===== src/rtl/udp_tx_framer.sv =====
// Grants one upstream UDP sender at a time and frames its payload behind an 8-byte UDP header.
// Output bytes trail the accepted input by one cycle; out_ready=0 stalls header and payload alike.
module udp_tx_framer #(
  parameter int GAP_CYCLES  = 12,
  parameter int MAX_PAYLOAD = 1472
) (
  input  logic        tx_clock,
  input  logic        reset_n,
  input  logic        udp_tx_request,
  input  logic [15:0] udp_tx_length,
  input  logic [7:0]  udp_tx_data,
  input  logic [7:0]  port_ID,
  input  logic [15:0] to_port,
  input  logic        out_ready,
  output logic        udp_tx_enable,
  output logic        udp_tx_active,
  output logic [7:0]  out_data,
  output logic        out_valid,
  output logic        out_sop,
  output logic        out_eop,
  output logic        out_abort,
  output logic        len_error,
  output logic [15:0] frame_count
);

  typedef enum logic [2:0] {S_IDLE, S_GRANT, S_HEADER, S_PAYLOAD, S_GAP} state_t;

  localparam logic [15:0] MAX_LEN  = 16'(MAX_PAYLOAD);
  localparam logic [15:0] GAP_LAST = (GAP_CYCLES > 0) ? 16'(GAP_CYCLES - 1) : 16'd0;

  state_t      state_q, state_d;
  logic [15:0] len_q, len_d, src_q, src_d, dst_q, dst_d;
  logic [15:0] pay_cnt_q, pay_cnt_d, gap_cnt_q, gap_cnt_d, frame_cnt_q, frame_cnt_d;
  logic [3:0]  hdr_cnt_q, hdr_cnt_d;
  logic        over_q, over_d;
  logic [7:0]  data_q, data_d;
  logic        valid_q, valid_d, sop_q, sop_d, eop_q, eop_d, abort_q, abort_d;

  logic        go, started, last_hdr, last_pay;
  logic [15:0] udp_len;
  logic [7:0]  hdr_byte;

  // Oversized frames are drained blind, so they never wait on the MAC.
  assign go       = out_ready | over_q;
  assign started  = (hdr_cnt_q != 4'd0);
  assign last_hdr = (hdr_cnt_q == 4'd7);
  assign last_pay = (pay_cnt_q == len_q - 16'd1);
  assign udp_len  = len_q + 16'd8;

  always_comb begin
    hdr_byte = 8'h00;
    case (hdr_cnt_q[2:0])
      3'd0:    hdr_byte = src_q[15:8];
      3'd1:    hdr_byte = src_q[7:0];
      3'd2:    hdr_byte = dst_q[15:8];
      3'd3:    hdr_byte = dst_q[7:0];
      3'd4:    hdr_byte = udp_len[15:8];
      3'd5:    hdr_byte = udp_len[7:0];
      default: hdr_byte = 8'h00;
    endcase
  end

  always_ff @(posedge tx_clock or negedge reset_n) begin
    if (!reset_n) state_q <= S_IDLE;
    else          state_q <= state_d;
  end

  always_comb begin
    state_d = state_q;
    case (state_q)
      S_IDLE:    if (udp_tx_request) state_d = S_GRANT;
      S_GRANT:   state_d = S_HEADER;
      S_HEADER: begin
        if (!udp_tx_request) begin
          if (!started || go) state_d = S_GAP;
        end else if (go && last_hdr) begin
          state_d = (len_q == 16'd0) ? S_GAP : S_PAYLOAD;
        end
      end
      S_PAYLOAD: begin
        if (!udp_tx_request) begin
          if (go) state_d = S_GAP;
        end else if (udp_tx_active && last_pay) begin
          state_d = S_GAP;
        end
      end
      S_GAP:     if (gap_cnt_q == GAP_LAST) state_d = S_IDLE;
      default:   state_d = S_IDLE;
    endcase
  end

  always_comb begin
    udp_tx_enable = (state_q == S_GRANT);
    len_error     = (state_q == S_GRANT) && (udp_tx_length > MAX_LEN);
    udp_tx_active = (state_q == S_PAYLOAD) && udp_tx_request && go && (pay_cnt_q < len_q);
  end

  always_comb begin
    len_d       = len_q;
    src_d       = src_q;
    dst_d       = dst_q;
    over_d      = over_q;
    hdr_cnt_d   = hdr_cnt_q;
    pay_cnt_d   = pay_cnt_q;
    gap_cnt_d   = gap_cnt_q;
    frame_cnt_d = frame_cnt_q;
    data_d      = data_q;
    valid_d     = 1'b0;
    sop_d       = 1'b0;
    eop_d       = 1'b0;
    abort_d     = 1'b0;
    case (state_q)
      S_GRANT: begin
        len_d     = udp_tx_length;
        src_d     = 16'd1024 + {8'd0, port_ID};
        dst_d     = to_port;
        over_d    = (udp_tx_length > MAX_LEN);
        hdr_cnt_d = 4'd0;
        pay_cnt_d = 16'd0;
        gap_cnt_d = 16'd0;
      end
      S_HEADER: begin
        if (!udp_tx_request) begin
          if (started && go) begin
            data_d  = 8'h00;
            valid_d = !over_q;
            eop_d   = !over_q;
            abort_d = !over_q;
          end
        end else if (go) begin
          data_d    = hdr_byte;
          valid_d   = !over_q;
          sop_d     = (hdr_cnt_q == 4'd0) && !over_q;
          eop_d     = last_hdr && (len_q == 16'd0) && !over_q;
          hdr_cnt_d = hdr_cnt_q + 4'd1;
          if (last_hdr && (len_q == 16'd0) && !over_q) frame_cnt_d = frame_cnt_q + 16'd1;
        end
      end
      S_PAYLOAD: begin
        if (!udp_tx_request) begin
          if (go) begin
            data_d  = 8'h00;
            valid_d = !over_q;
            eop_d   = !over_q;
            abort_d = !over_q;
          end
        end else if (udp_tx_active) begin
          data_d    = udp_tx_data;
          valid_d   = !over_q;
          eop_d     = last_pay && !over_q;
          pay_cnt_d = pay_cnt_q + 16'd1;
          if (last_pay && !over_q) frame_cnt_d = frame_cnt_q + 16'd1;
        end
      end
      S_GAP:   gap_cnt_d = gap_cnt_q + 16'd1;
      default: ;
    endcase
  end

  always_ff @(posedge tx_clock or negedge reset_n) begin
    if (!reset_n) begin
      len_q       <= 16'd0;
      src_q       <= 16'd0;
      dst_q       <= 16'd0;
      over_q      <= 1'b0;
      hdr_cnt_q   <= 4'd0;
      pay_cnt_q   <= 16'd0;
      gap_cnt_q   <= 16'd0;
      frame_cnt_q <= 16'd0;
      data_q      <= 8'h00;
      valid_q     <= 1'b0;
      sop_q       <= 1'b0;
      eop_q       <= 1'b0;
      abort_q     <= 1'b0;
    end else begin
      len_q       <= len_d;
      src_q       <= src_d;
      dst_q       <= dst_d;
      over_q      <= over_d;
      hdr_cnt_q   <= hdr_cnt_d;
      pay_cnt_q   <= pay_cnt_d;
      gap_cnt_q   <= gap_cnt_d;
      frame_cnt_q <= frame_cnt_d;
      data_q      <= data_d;
      valid_q     <= valid_d;
      sop_q       <= sop_d;
      eop_q       <= eop_d;
      abort_q     <= abort_d;
    end
  end

  assign out_data    = data_q;
  assign out_valid   = valid_q;
  assign out_sop     = sop_q;
  assign out_eop     = eop_q;
  assign out_abort   = abort_q;
  assign frame_count = frame_cnt_q;

endmodule


===== config.mk =====
export PLATFORM = asap7
export DESIGN_NAME = udp_tx_framer
export DESIGN_NICKNAME = d
export VERILOG_FILES = /design/src/rtl/udp_tx_framer.sv
export SDC_FILE = /design/constraint.sdc
export NUM_CORES = 1
export LEC_CHECK = 0
export ABC_AREA = 0
export BUFFER_PORTS_ARGS = -buffer_cell BUFx2_ASAP7_75t_R
export CAP_MARGIN = 20
export CELL_PAD_IN_SITES_DETAIL_PLACEMENT = 1
export CELL_PAD_IN_SITES_GLOBAL_PLACEMENT = 2
export CORE_MARGIN = 1.2
export CORE_UTILIZATION = 40
export CORNER = TC
export DETAILED_ROUTE_END_ITERATION = 16
export MAX_ROUTING_LAYER = M5
export PLACE_DENSITY_LB_ADDON = 0.1
export SETUP_SLACK_MARGIN = 2.0
export SLEW_MARGIN = 20
export SYNTH_ARGS = -nofsm -noshare
export SYNTH_HDL_FRONTEND = slang
export SYNTH_SLANG_ARGS = --single-unit

===== constraint.sdc =====
# times in ps, capacitances in fF
create_clock -name tx_clock -period 570 [get_ports tx_clock]
set_clock_uncertainty 20 [all_clocks]
set_input_delay 57 -clock tx_clock [delete_from_list [all_inputs] [get_ports tx_clock]]
set_output_delay 57 -clock tx_clock [all_outputs]
set_load 0.5 [all_outputs]

## Yosys cells after proc, flatten, opt, wreduce, memory -nomap -nowiden

Index checks and enable logic that the tools add are counted.

| cells by class | value |
|---|---|
| add/sub/neg operators | 7 |
| $mul | 0 |
| div/mod/pow operators | 0 |
| $lt $le $gt $ge | 2 |
| eq/ne operators | 27 |
| shifts and indexed selects | 0 |
| muxes and demuxes | 49 |
| bitwise operators | 1 |
| reductions and logical operators | 28 |

Operators by type and width:

| cell | number |
|---|---|
| 2-to-1 mux 16 bit | 8 |
| case mux 16 bit (2 select lines) | 3 |
| adder 16 x 1 -> 16 bit (second input constant) | 3 |
| 2-to-1 mux 8 bit | 6 |
| case mux 8 bit (6 select lines) | 1 |
| 2-to-1 mux 3 bit | 9 |
| != test 3 bit (second input constant) | 7 |
| adder 16 x 4 -> 16 bit (second input constant) | 1 |
| == test 16 bit | 1 |
| == test 16 x 4 -> 1 bit (second input constant) | 1 |
| > comparator 16 x 11 -> 1 bit (second input constant) | 1 |
| logical NOT 16 bit | 1 |
| < comparator 16 bit | 1 |
| case mux 8 bit (2 select lines) | 1 |
| subtractor 16 x 1 -> 16 bit (second input constant) | 1 |
| case mux 3 bit (5 select lines) | 1 |
| 2-to-1 mux 1 bit | 14 |
| != test 2 bit (second input constant) | 7 |
| adder 11 x 8 -> 12 bit (first input constant) | 1 |
| == test 3 x 2 -> 1 bit (second input constant) | 4 |
| logical AND 1 bit | 11 |
| == test 3 bit (second input constant) | 3 |
| 2-to-1 mux 4 bit | 2 |
| case mux 4 bit (2 select lines) | 1 |
| 16 further kinds | 25 |

| word-level totals | value |
|---|---|
| bits in registers | 116 |
| bits in latches | 0 |
| bits in writable memories | 0 |
| ROM bits | 0 |
| output and inout port bits | 31 |
| logic and storage cells | 128 |
| memories | 0 |

## Longest topological paths before layout

Gate-level depths: netlist of run 1.

| depth | value |
|---|---|
| word-level depth | 8 |
| depth in mapped cells | 11 |

## Worst setup path before layout of run 1

No wires, ideal clock.

| path | value |
|---|---|
| path kind | flip-flop to flip-flop |
| from | register state_q[2] |
| to | register frame_cnt_q[10], in the netlist frame_count[10] |
| library setup time | 28.6 ps |
| arrival | 382.0 ps |
| required time | 521.4 ps |
| setup slack | 139.4 ps |
| cell stages (with the launch flop) | 12 |
| clock period less this slack | 430.6 ps |
| cells stage by stage | DFFASRHQNx1 INVx1 OR3x1 BUFx2 INVx2 AOI21x1 AO21x1 NOR2x1 AND4x1 BUFx2 OA211x2 XNOR2x1 |

| between the ends | value |
|---|---|
| word-level cells in the longest chain between the ends | 6 |

RTL lines:

| element | line | RTL |
|---|---|---|
| from (decl) | 31 | `state_t state_q, state_d;` |
| from (signal assigned) | 65 | `else state_q <= state_d;` |
| == test 3 x 2 -> 1 bit | 95, 112 |  |
| logical AND 1 bit (3 in series) | 95 | `udp_tx_active = (state_q == S_PAYLOAD) && udp_tx_request && go && (pay_cnt_q < len_q);` |
| != test 2 bit (no source line) | -- |  |
| AND reduction 7 bit (no source line) | -- |  |
| to (signal assigned) | 183 | `frame_cnt_q <= frame_cnt_d;` |
| to (decl) | 33 | `logic [15:0] pay_cnt_q, pay_cnt_d, gap_cnt_q, gap_cnt_d, frame_cnt_q, frame_cnt_d;` |

Several ways; a longest one is shown, not always the timed one.
A chain may end at the register's enable or synchronous reset.

## Final worst setup path of run 1

| path | value |
|---|---|
| from | register pay_cnt_q[11] |
| to | output udp_tx_active |

| between the ends | value |
|---|---|
| word-level cells in the longest chain between the ends | 2 |

RTL lines:

| element | line | RTL |
|---|---|---|
| from (decl) | 33 |  |
| from (signal assigned) | 181 | `pay_cnt_q <= pay_cnt_d;` |
| < comparator 16 bit | 95 |  |
| logical AND 1 bit | 95 |  |
| to (decl) | 16 | `output logic udp_tx_active,` |

Every way passes these cells.

==> results of run 1 <==
## metal layers
metal	track usage	up-vias	routed length (µm)
M1	-	2954	-
M4	0.0176	48	119
M3	0.190	299	1280
M6	-	0	0
M5	0.0162	0	44
M7	-	-	0
M2	0.195	4465	973
## worst register-to-register path, stage delays in order (launching register included)
cell         delay (ps)
DFFASRHQNx1         101
INVx1                37
AO22x1               36
AO32x1               33
AO21x1               24
AO21x1               37
NOR2x1               66
OA211x2              60
XNOR2x1              22
## flip-flops by register name (all words and copies together), names as in the netlist, 3 cells and up
register and cells:
dst_q 16, frame_count 16, gap_cnt_q 16, len_q 16, pay_cnt_q 16, src_q 9, out_data 8, hdr_cnt_q 4
state_q 3
## report_power, final
group          switching (W)  leakage, nW  internal (W)
Sequential          0.000105         17.9      0.000295
Clock              0.0000925         2.54     0.0000459
Combinational       0.000269         65.1      0.000270
Total               0.000466         85.6      0.000611
## cells in the mapped netlist, drive strengths merged
cell type / n / share of area
AO31: 2 / 0.0046
AND5: 8 / 0.013
DFFASRHQN: 109 / 0.41
OA22: 1 / 0.0014
XOR2: 5 / 0.0080
NAND3: 2 / 0.0031
NOR2: 43 / 0.037
NOR3: 2 / 0.0031
BUF: 39 / 0.030
OAI21: 15 / 0.017
TIEHI: 1 / 0.00043
AO21: 90 / 0.077
AO221: 4 / 0.0057
AO22: 5 / 0.0064
OAI22: 5 / 0.0072
AO32: 9 / 0.010
OA21: 20 / 0.020
OR2: 11 / 0.0094
AO33: 1 / 0.0014
OR5: 9 / 0.010
OA211: 27 / 0.031
AOI22: 9 / 0.013
AOI21: 9 / 0.010
XNOR2: 37 / 0.060
INV: 114 / 0.049
AOI221: 5 / 0.010
AND2: 36 / 0.031
OR3: 38 / 0.033
OR4: 18 / 0.018
AND3: 43 / 0.037
AND4: 12 / 0.012
NAND2: 28 / 0.024
MAJ: 1 / 0.0013
## repair_timing
item / 4_1_cts / 5_1_grt
endpoints found under the setup margin: 0 / 0
hold endpoints to repair: 91 / 3
gates resized for setup: 0 / 0
hold buffers: 68 / 3
## layout make-up
cell class | instances | share of cell area
multi-input cells | 495 | 0.434
clock inverters | 6 | 0.0101
flip-flops and latches | 109 | 0.342
well taps | 116 | 0.0280
tie cells | 109 | 0.0395
clock buffers | 10 | 0.00930
inverters | 114 | 0.0414
repair buffers | 156 | 0.0951
## how the worst min path moves through the flow
stage          slack, ps             to      startpoint
4_1_cts              0.4  gap_cnt_q[10]         reset_n
5_1_grt              0.8    out_data[1]  udp_tx_data[1]
3_3_place_gp          36      src_q[10]       src_q[10]
6_report               3    out_data[3]  udp_tx_data[3]
2_1_floorplan         16       dst_q[0]         reset_n
3_5_place_dp          36      src_q[10]       src_q[10]
## cell families (layout without fill, tap and decap cells)
family                     after synthesis  in the layout  share of synthesized area
AOI/OAI and AO/OA                      202            202                      0.216
adders and majority gates                1              1                    0.00129
and+or+nand+nor                        250            250                      0.230
DFF                                    109            109                      0.406
xor gates and xnor gates                42             42                     0.0677
buffers and inverters                  153            286                     0.0787
other                                    1            109                   0.000429
## per-stage QoR
step / std cells / area [µm²]
floorplan: 866 / 107
global placement: 1028 / 113
detailed placement: 1028 / 113
CTS: 1112 / 121
global route: 1115 / 121
finish: 1115 / 121
==> flow_summary.toml, run 1 <==
[run]
cap_violations = 0

[timing]
rsz0062_at_grt = "false"
hold_viol = 0
fmax_mhz = 1900
maxSlewViolCount = 0
layout_setup_ws_ps = 43.4
tns_ps = 0
post-route-min-period_ps = 527
setup_viol = 0
hold_ws_ps = 2.94
max-slew-margin-rel = 0.246
worst_pin_slew_ps = 241
fin_crit_sh = 0.924

[cts]
cts_sinks = 109
cts_root_buf = "BUFx4"
clockBufferDepth = 2
postCtsSetupBuffers = 0
htreeDepth = 3
clk_pin_slew_ps = 39
numCtsBuffers = 9
tritoncts = "done"
clock_latency_ps = 73

[power]
power-per-cell-area_nw_per_um2 = 8910
p_leak_nw = 85.6
total_power_w = 0.00108
vdd_drop_max_mv = 3.13

[synth]
avgSynthCellArea_um2 = 0.134
ys_seq_area_frac = 0.406
synth_area_um2 = 102
yosys_warnings = 1
yosysUniqueCellTypes = 41
synth_cells = 758
ys_seq_elements = 109

[global_routing]
grt_pass1_wl_um = 3880
grt_pass1_vias = 7667
overflow = 0
grt_start_max_net_pins = 70
grt_usage = 0.113

[worst_setup_path]
crit_path_max_incr_delay_ps = 101
ff2ff_path_depth = 8
worstPathArrival_ps = 450
cp.depth = 7
cp-startpoint = "pay_cnt_q[11]"
path_common_cell = "AO21x1"
crit_buf_inv = 2
cp.required_ps = 493
path_delay_family = "compound AO/OA/AOI/OAI gates"
rrSetupSlack_ps = 112
critical_path.endpoint = "udp_tx_active"
r2r_start = "pay_cnt_q[11]"
crit_fanout = 21
crit-reg2reg-capture = "frame_count[5]"
worst-setup-path-type = "reg2out"
worstPathCellList = "INVx1 > AO22x1 > AO32x1 > AO21x1 > AO21x1 > NOR2x1 > BUFx2"
critPathCaptureType = "output pin"
crit_slowest_cell = "DFFASRHQNx1"
start_kind = "flip-flop"

[layout]
drive_gt1_frac = 0.306
layout_common_cells = "BUFx2, INVx1, DFFASRHQNx1, TIEHIx1, AO21x1"
post-route-util = 0.486
n_antenna_cell = 0
fillerInstances = 1754
syn2layout_area_growth_pct = 18.6
fin_nets = 1046
regArea_um2 = 41.3
multiInputGateArea_um2 = 52.5
final_common_cell = "BUFx2"

[floorplanning]
initial_core_util = 0.410
ioPinCount = 83
coreArea_um2 = 249
die_h_um = 18.4
rows = 58
fp.dieW_um = 18.4
dieArea_um2 = 337

[hold_path]
hp-class = "in2reg"
hold_path_depth = 4

[route]
wl_per_cell_um = 2.17
routed_wl_um = 2420
ant_nets = 0
drt_first_iter_violations = 249
num_vias = 7766
drc = 0
dr.pass1.iters = 4
viasPerCell = 6.97

[outcome]
status = "complete, no violations"

[placed_design]
place_ws_ps = 111
place.gp.congestion = 0.617
dp_hpwl_um = 1810
place.port_buffers = 82
(Power assumes the default switching activity.)
==> inputs of run 2 (changes only) <==
--- a/config.mk
+++ b/config.mk
@@ -10,6 +10,7 @@
 export CAP_MARGIN = 20
 export CELL_PAD_IN_SITES_DETAIL_PLACEMENT = 1
 export CELL_PAD_IN_SITES_GLOBAL_PLACEMENT = 2
+export CORE_ASPECT_RATIO = 1.25
 export CORE_MARGIN = 1.2
 export CORE_UTILIZATION = 40
 export CORNER = TC
==> run 2 against run 1 <==
  * Clock-buffer cell count increased by 1
  * Fmax decreased by 0.13%
  * Sequential share of layout area increased by 0.083 points
  * Combinational power about the same
  * Global-route usage increased by 0.25 points
  * Critical path type unchanged
  * Critical endpoint unchanged
  * Largest cell class unchanged
  * Highest routed layer unchanged
==> flow_summary.toml, run 2 (same netlist as run 1, synthesis figures left out) <==
[floorplanning]
dieArea_um2 = 337
fp.dieW_um = 16.7
coreArea_um2 = 249
ioPinCount = 83
die_h_um = 20.2
initial_core_util = 0.409
rows = 65

[global_routing]
grt_pass1_wl_um = 3890
grt_usage = 0.116
grt_start_max_net_pins = 70
grt_pass1_vias = 7587
overflow = 0

[timing]
worst_pin_slew_ps = 226
setup_viol = 0
fin_crit_sh = 0.925
post-route-min-period_ps = 527
maxSlewViolCount = 0
tns_ps = 0
fmax_mhz = 1900
rsz0062_at_grt = "false"
max-slew-margin-rel = 0.294
hold_viol = 0

[layout]
final_common_cell = "BUFx2"
final_cells = 1126
syn2layout_area_growth_pct = 18.3
fin_nets = 1044
post-route-util = 0.483
stdcell_area_um2 = 120
layout_common_cells = "BUFx2, INVx1, DFFASRHQNx1, TIEHIx1, AO21x1"
n_antenna_cell = 0
drive_gt1_frac = 0.304

[worst_setup_path]
worst-setup-path-type = "reg2out"
path_common_cell = "AO21x1"
crit_slowest_cell = "DFFASRHQNx1"
crit_path_max_incr_delay_ps = 98
cp-startpoint = "pay_cnt_q[11]"
worstPathCellList = "INVx1 > AO22x1 > AO32x1 > AO21x1 > AO21x1 > NOR2x1 > BUFx2"
r2r_start = "pay_cnt_q[11]"
critPathCaptureType = "output pin"
worstPathArrival_ps = 450
cp.required_ps = 493
crit_fanout = 21
start_kind = "flip-flop"

[route]
m2_length_um = 925
ant_nets = 0
drt_first_iter_violations = 171
viasPerCell = 6.78
wl_per_cell_um = 2.15
m4WireLength_um = 117
top_layer_used = "M5"
routed_wl_um = 2430
route.m3.wl_um = 1310
drc = 0
dr.pass1.iters = 4
num_vias = 7632

[cts]
clockBufferDepth = 2
numCtsBuffers = 9
tritoncts = "done"
cts_root_buf = "BUFx4"
clk_pin_slew_ps = 33
clock_latency_ps = 72
htreeDepth = 3
cts_sinks = 109

[placed_design]
dp_hpwl_um = 1800
place.gp.congestion = 0.617
place.port_buffers = 82
dpl.cell_count = 1042
place_area_um2 = 114

[run]
cap_violations = 0

[outcome]
status = "complete, no violations"

[power]
p_leak_nw = 84.8
power-per-cell-area_nw_per_um2 = 8800
vdd_drop_max_mv = 2.60

[hold_path]
hp-start = "out_ready"
hp-class = "in2reg"
==> run 2: changes by cell type in the layout (fill, tap and decap cells not counted), sizes merged <==
| cell | delta |
|---|---|
| BUF | -1 |
| INV | -1 |
| CKINVDC | -1 |
==> run 2: repair_timing <==
| item | CTS | global route |
|---|---|---|
| resized for setup | 0 | 0 |
| setup buffers | 0 | 0 |
| endpoints found under the hold margin | 90 | 9 |
| hold buffers | 65 | 4 |
==> run 2: critical path, delay by kind of cell, from the launching register on <==
| family | cells | cell delay (ps) |
|---|---|---|
| and+or+nand+nor | 1 | 75 |
| AOI/OAI and AO/OA | 4 | 128 |
| DFF | 1 | 98 |
| buffers and inverters | 2 | 77 |
==> run 2: area by class of cell <==
cell class,count,area [µm²]
Fill cell,1746,129
Clock buffer,11,1.20
Tap cell,130,3.79
Tie cell,109,4.77
Clock inverter,4,0.598
Sequential cell,109,41.3
Timing Repair Buffer,154,11.3
Inverter,114,5.00
Multi-Input combinational cell,495,52.5
==> run 2: path summary, 6_finish.rpt <==
kind	to	slack [ps]	depth (start not counted)
min	out_abort	3	4
min reg2reg	src_q[10]	35	1
max	udp_tx_active	43	7
max reg2reg	frame_count[10]	108	8
min in group asynchronous	gap_cnt_q[15]	12	3
max in group asynchronous	src_q[10]	381	4
==> run 2: power by group <==
group	leakage [nW]	switching [W]	internal, W	total [W]
Sequential	17.9	0.000105	0.000295	0.000400
Clock	1.91	0.0000800	0.0000421	0.000122
Combinational	65.0	0.000268	0.000269	0.000538
==> run 2: stage by stage <==
step / setup slack [ps] / total power [W] / hold WS [ps]
after global routing: 18.6 / 0.00110 / 1.10
final: 42.8 / 0.00106 / 3.22
after floorplan: 139 / 0.000850 / 15.8
after detailed placement: 100 / 0.000938 / 36.0
after CTS: 36.3 / 0.00106 / 0.444
after global placement: 107 / 0.000928 / 35.6
==> run 2: metal layers <==
| metal | global-route usage | vias up |
|---|---|---|
| M7 | - | - |
| M6 | - | 0 |
| M5 | 0.0246 | 0 |
| M4 | 0.0178 | 53 |
| M3 | 0.197 | 284 |
| M2 | 0.189 | 4344 |
| M1 | - | 2951 |
==> inputs of run 3 (changes only) <==
--- a/config.mk
+++ b/config.mk
@@ -12,7 +12,7 @@
 export CELL_PAD_IN_SITES_GLOBAL_PLACEMENT = 2
 export CORE_ASPECT_RATIO = 1.25
 export CORE_MARGIN = 1.2
-export CORE_UTILIZATION = 40
+export CORE_UTILIZATION = 30
 export CORNER = TC
 export DETAILED_ROUTE_END_ITERATION = 16
 export MAX_ROUTING_LAYER = M5
==> run 3 against run 2 <==
  * Die area increased by 29%
  * Total power up 1.3%
  * Non-clock buffer count up 9
  * Final cell count is 2.6% higher
  * Via count increased by 1.1%
  * Sequential cell count is the same
  * Highest routed layer unchanged
  * Global-route usage down 1.9 points
  * Routed wire length rose by 8.9%
==> flow_summary.toml, run 3 (same netlist as run 1, synthesis figures left out) <==
[outcome]
status = "complete, no violations"

[route]
drc = 0
routed_wl_um = 2640
wl_per_cell_um = 2.29
num_vias = 7713
dr.pass1.iters = 4
ant_nets = 0
drt_first_iter_violations = 145
viasPerCell = 6.68

[power]
p_int_w = 0.000611
p_comb_frac = 0.513
switching_share = 0.431
p_leak_nw = 87.4
power-per-cell-area_nw_per_um2 = 8770
power_switching_w = 0.000463
p_clk_frac = 0.114
vdd_drop_max_mv = 2.82
seqPwrFrac = 0.373

[cts]
clock_latency_ps = 75
clockBufferDepth = 2
tritoncts = "done"
clk_pin_slew_ps = 34
postCtsSetupBuffers = 0
cts_root_buf = "BUFx4"
holdBufCountCts = 70
numCtsBuffers = 9
cts_sinks = 109
htreeDepth = 3
postCtsResizedCells = 0

[global_routing]
overflow = 0
grt_start_max_net_pins = 70
grt_pass1_wl_um = 4150
grt_usage = 0.0965
grt_pass1_vias = 7699

[worst_setup_path]
crit-reg2reg-capture = "frame_count[12]"
path_common_cell = "AO21x1"
crit_slowest_cell = "DFFASRHQNx1"
start_kind = "flip-flop"
cp-startpoint = "pay_cnt_q[11]"
r2r_start = "len_q[2]"
crit_path_max_incr_delay_ps = 99
worst-setup-path-type = "reg2out"
rrSetupSlack_ps = 110
crit_fanout = 21
cp.required_ps = 493
worstPathArrival_ps = 451
worstPathCellList = "INVx1 > AO22x1 > AO32x1 > AO21x1 > AO21x1 > NOR2x1 > BUFx2"
ff2ff_path_depth = 8
critPathCaptureType = "output pin"
path_delay_family = "compound AO/OA/AOI/OAI gates"
crit_buf_inv = 2

[placed_design]
place.port_buffers = 82
dpl.cell_count = 1064
dp_hpwl_um = 1980
place.gp.congestion = 0.613

[timing]
max-slew-margin-rel = 0.536
worst_pin_slew_ps = 148
fmax_mhz = 1890
post-route-min-period_ps = 528
hold_viol = 0
maxSlewViolCount = 0
fin_crit_sh = 0.927
rsz0062_at_grt = "false"
setup_viol = 0
tns_ps = 0

[hold_path]
hold_path_end = "out_data[3]"
hold_path_depth = 4
hp-class = "in2reg"
hp-start = "udp_tx_data[3]"

[layout]
drive_gt1_frac = 0.310
fin_nets = 1053
syn2layout_area_growth_pct = 20.1
n_antenna_cell = 0
final_common_cell = "BUFx2"
layout_common_cells = "BUFx2, INVx1, DFFASRHQNx1, TIEHIx1, AO21x1"
post-route-util = 0.368
final_cells = 1155

[run]
cap_violations = 0

[floorplanning]
ioPinCount = 83
dieArea_um2 = 434
coreArea_um2 = 332
initial_core_util = 0.306
rows = 75
die_h_um = 23.0
fp.dieW_um = 18.9
[run 3: power groups by stage]
stage	clock, W	combinational, W	sequential, W
after floorplan	0	0.000489	0.000361
after global placement	0	0.000530	0.000407
after detailed placement	0	0.000536	0.000409
after CTS	0.000126	0.000546	0.000402
after global routing	0.000132	0.000583	0.000409
final	0.000122	0.000551	0.000400
[run 3: layer usage]
layer	GRT usage	wire length (µm)	up-vias	part of all wire
M2	0.162	1080	4457	0.41
M3	0.162	1390	236	0.53
M5	0.0179	56	0	0.021
M1	-	-	2969	-
M4	0.0168	107	51	0.041
M6	-	0	0	0
M7	-	0	-	0
[run 3: worst register-to-register path: stages (launching register included)]
cell         delay [ps]
DFFASRHQNx1          95
AND5x2               65
AND5x2               48
XOR2x1               23
AND4x1               33
AND5x1               48
AO21x2               44
OA211x2              39
XNOR2x1              22
[run 3: layout make-up]
cell class	count	area, µm²
clock buffers	10	0.991
clock inverters	5	0.554
fillers	2013	210
inverters	114	5.00
multi-input cells	495	52.5
flip-flops and latches	109	41.3
well taps	150	4.37
tie cells	109	4.77
repair buffers	163	12.9
[run 3: worst max-delay path by stage]
| stage | end | slack [ps] | depth (start not counted) |
|---|---|---|---|
| 2_1_floorplan | frame_count[10] | 139 | 11 |
| 3_3_place_gp | frame_count[8] | 101 | 9 |
| 3_5_place_dp | frame_count[8] | 96 | 9 |
| 4_1_cts | udp_tx_active | 29 | 7 |
| 5_1_grt | udp_tx_active | 11 | 7 |
| 6_report | udp_tx_active | 42 | 7 |
[run 3: stage by stage]
step,worst slack (ps),power [W],hold slack (ps),cell area [µm²]
after floorplan,139,0.000850,15.8,107
after global placement,101,0.000937,35.8,114
after detailed placement,95.7,0.000945,37.0,115
after CTS,28.6,0.00107,0.464,121
after global routing,11.1,0.00112,0.566,122
final,41.6,0.00107,6.21,122
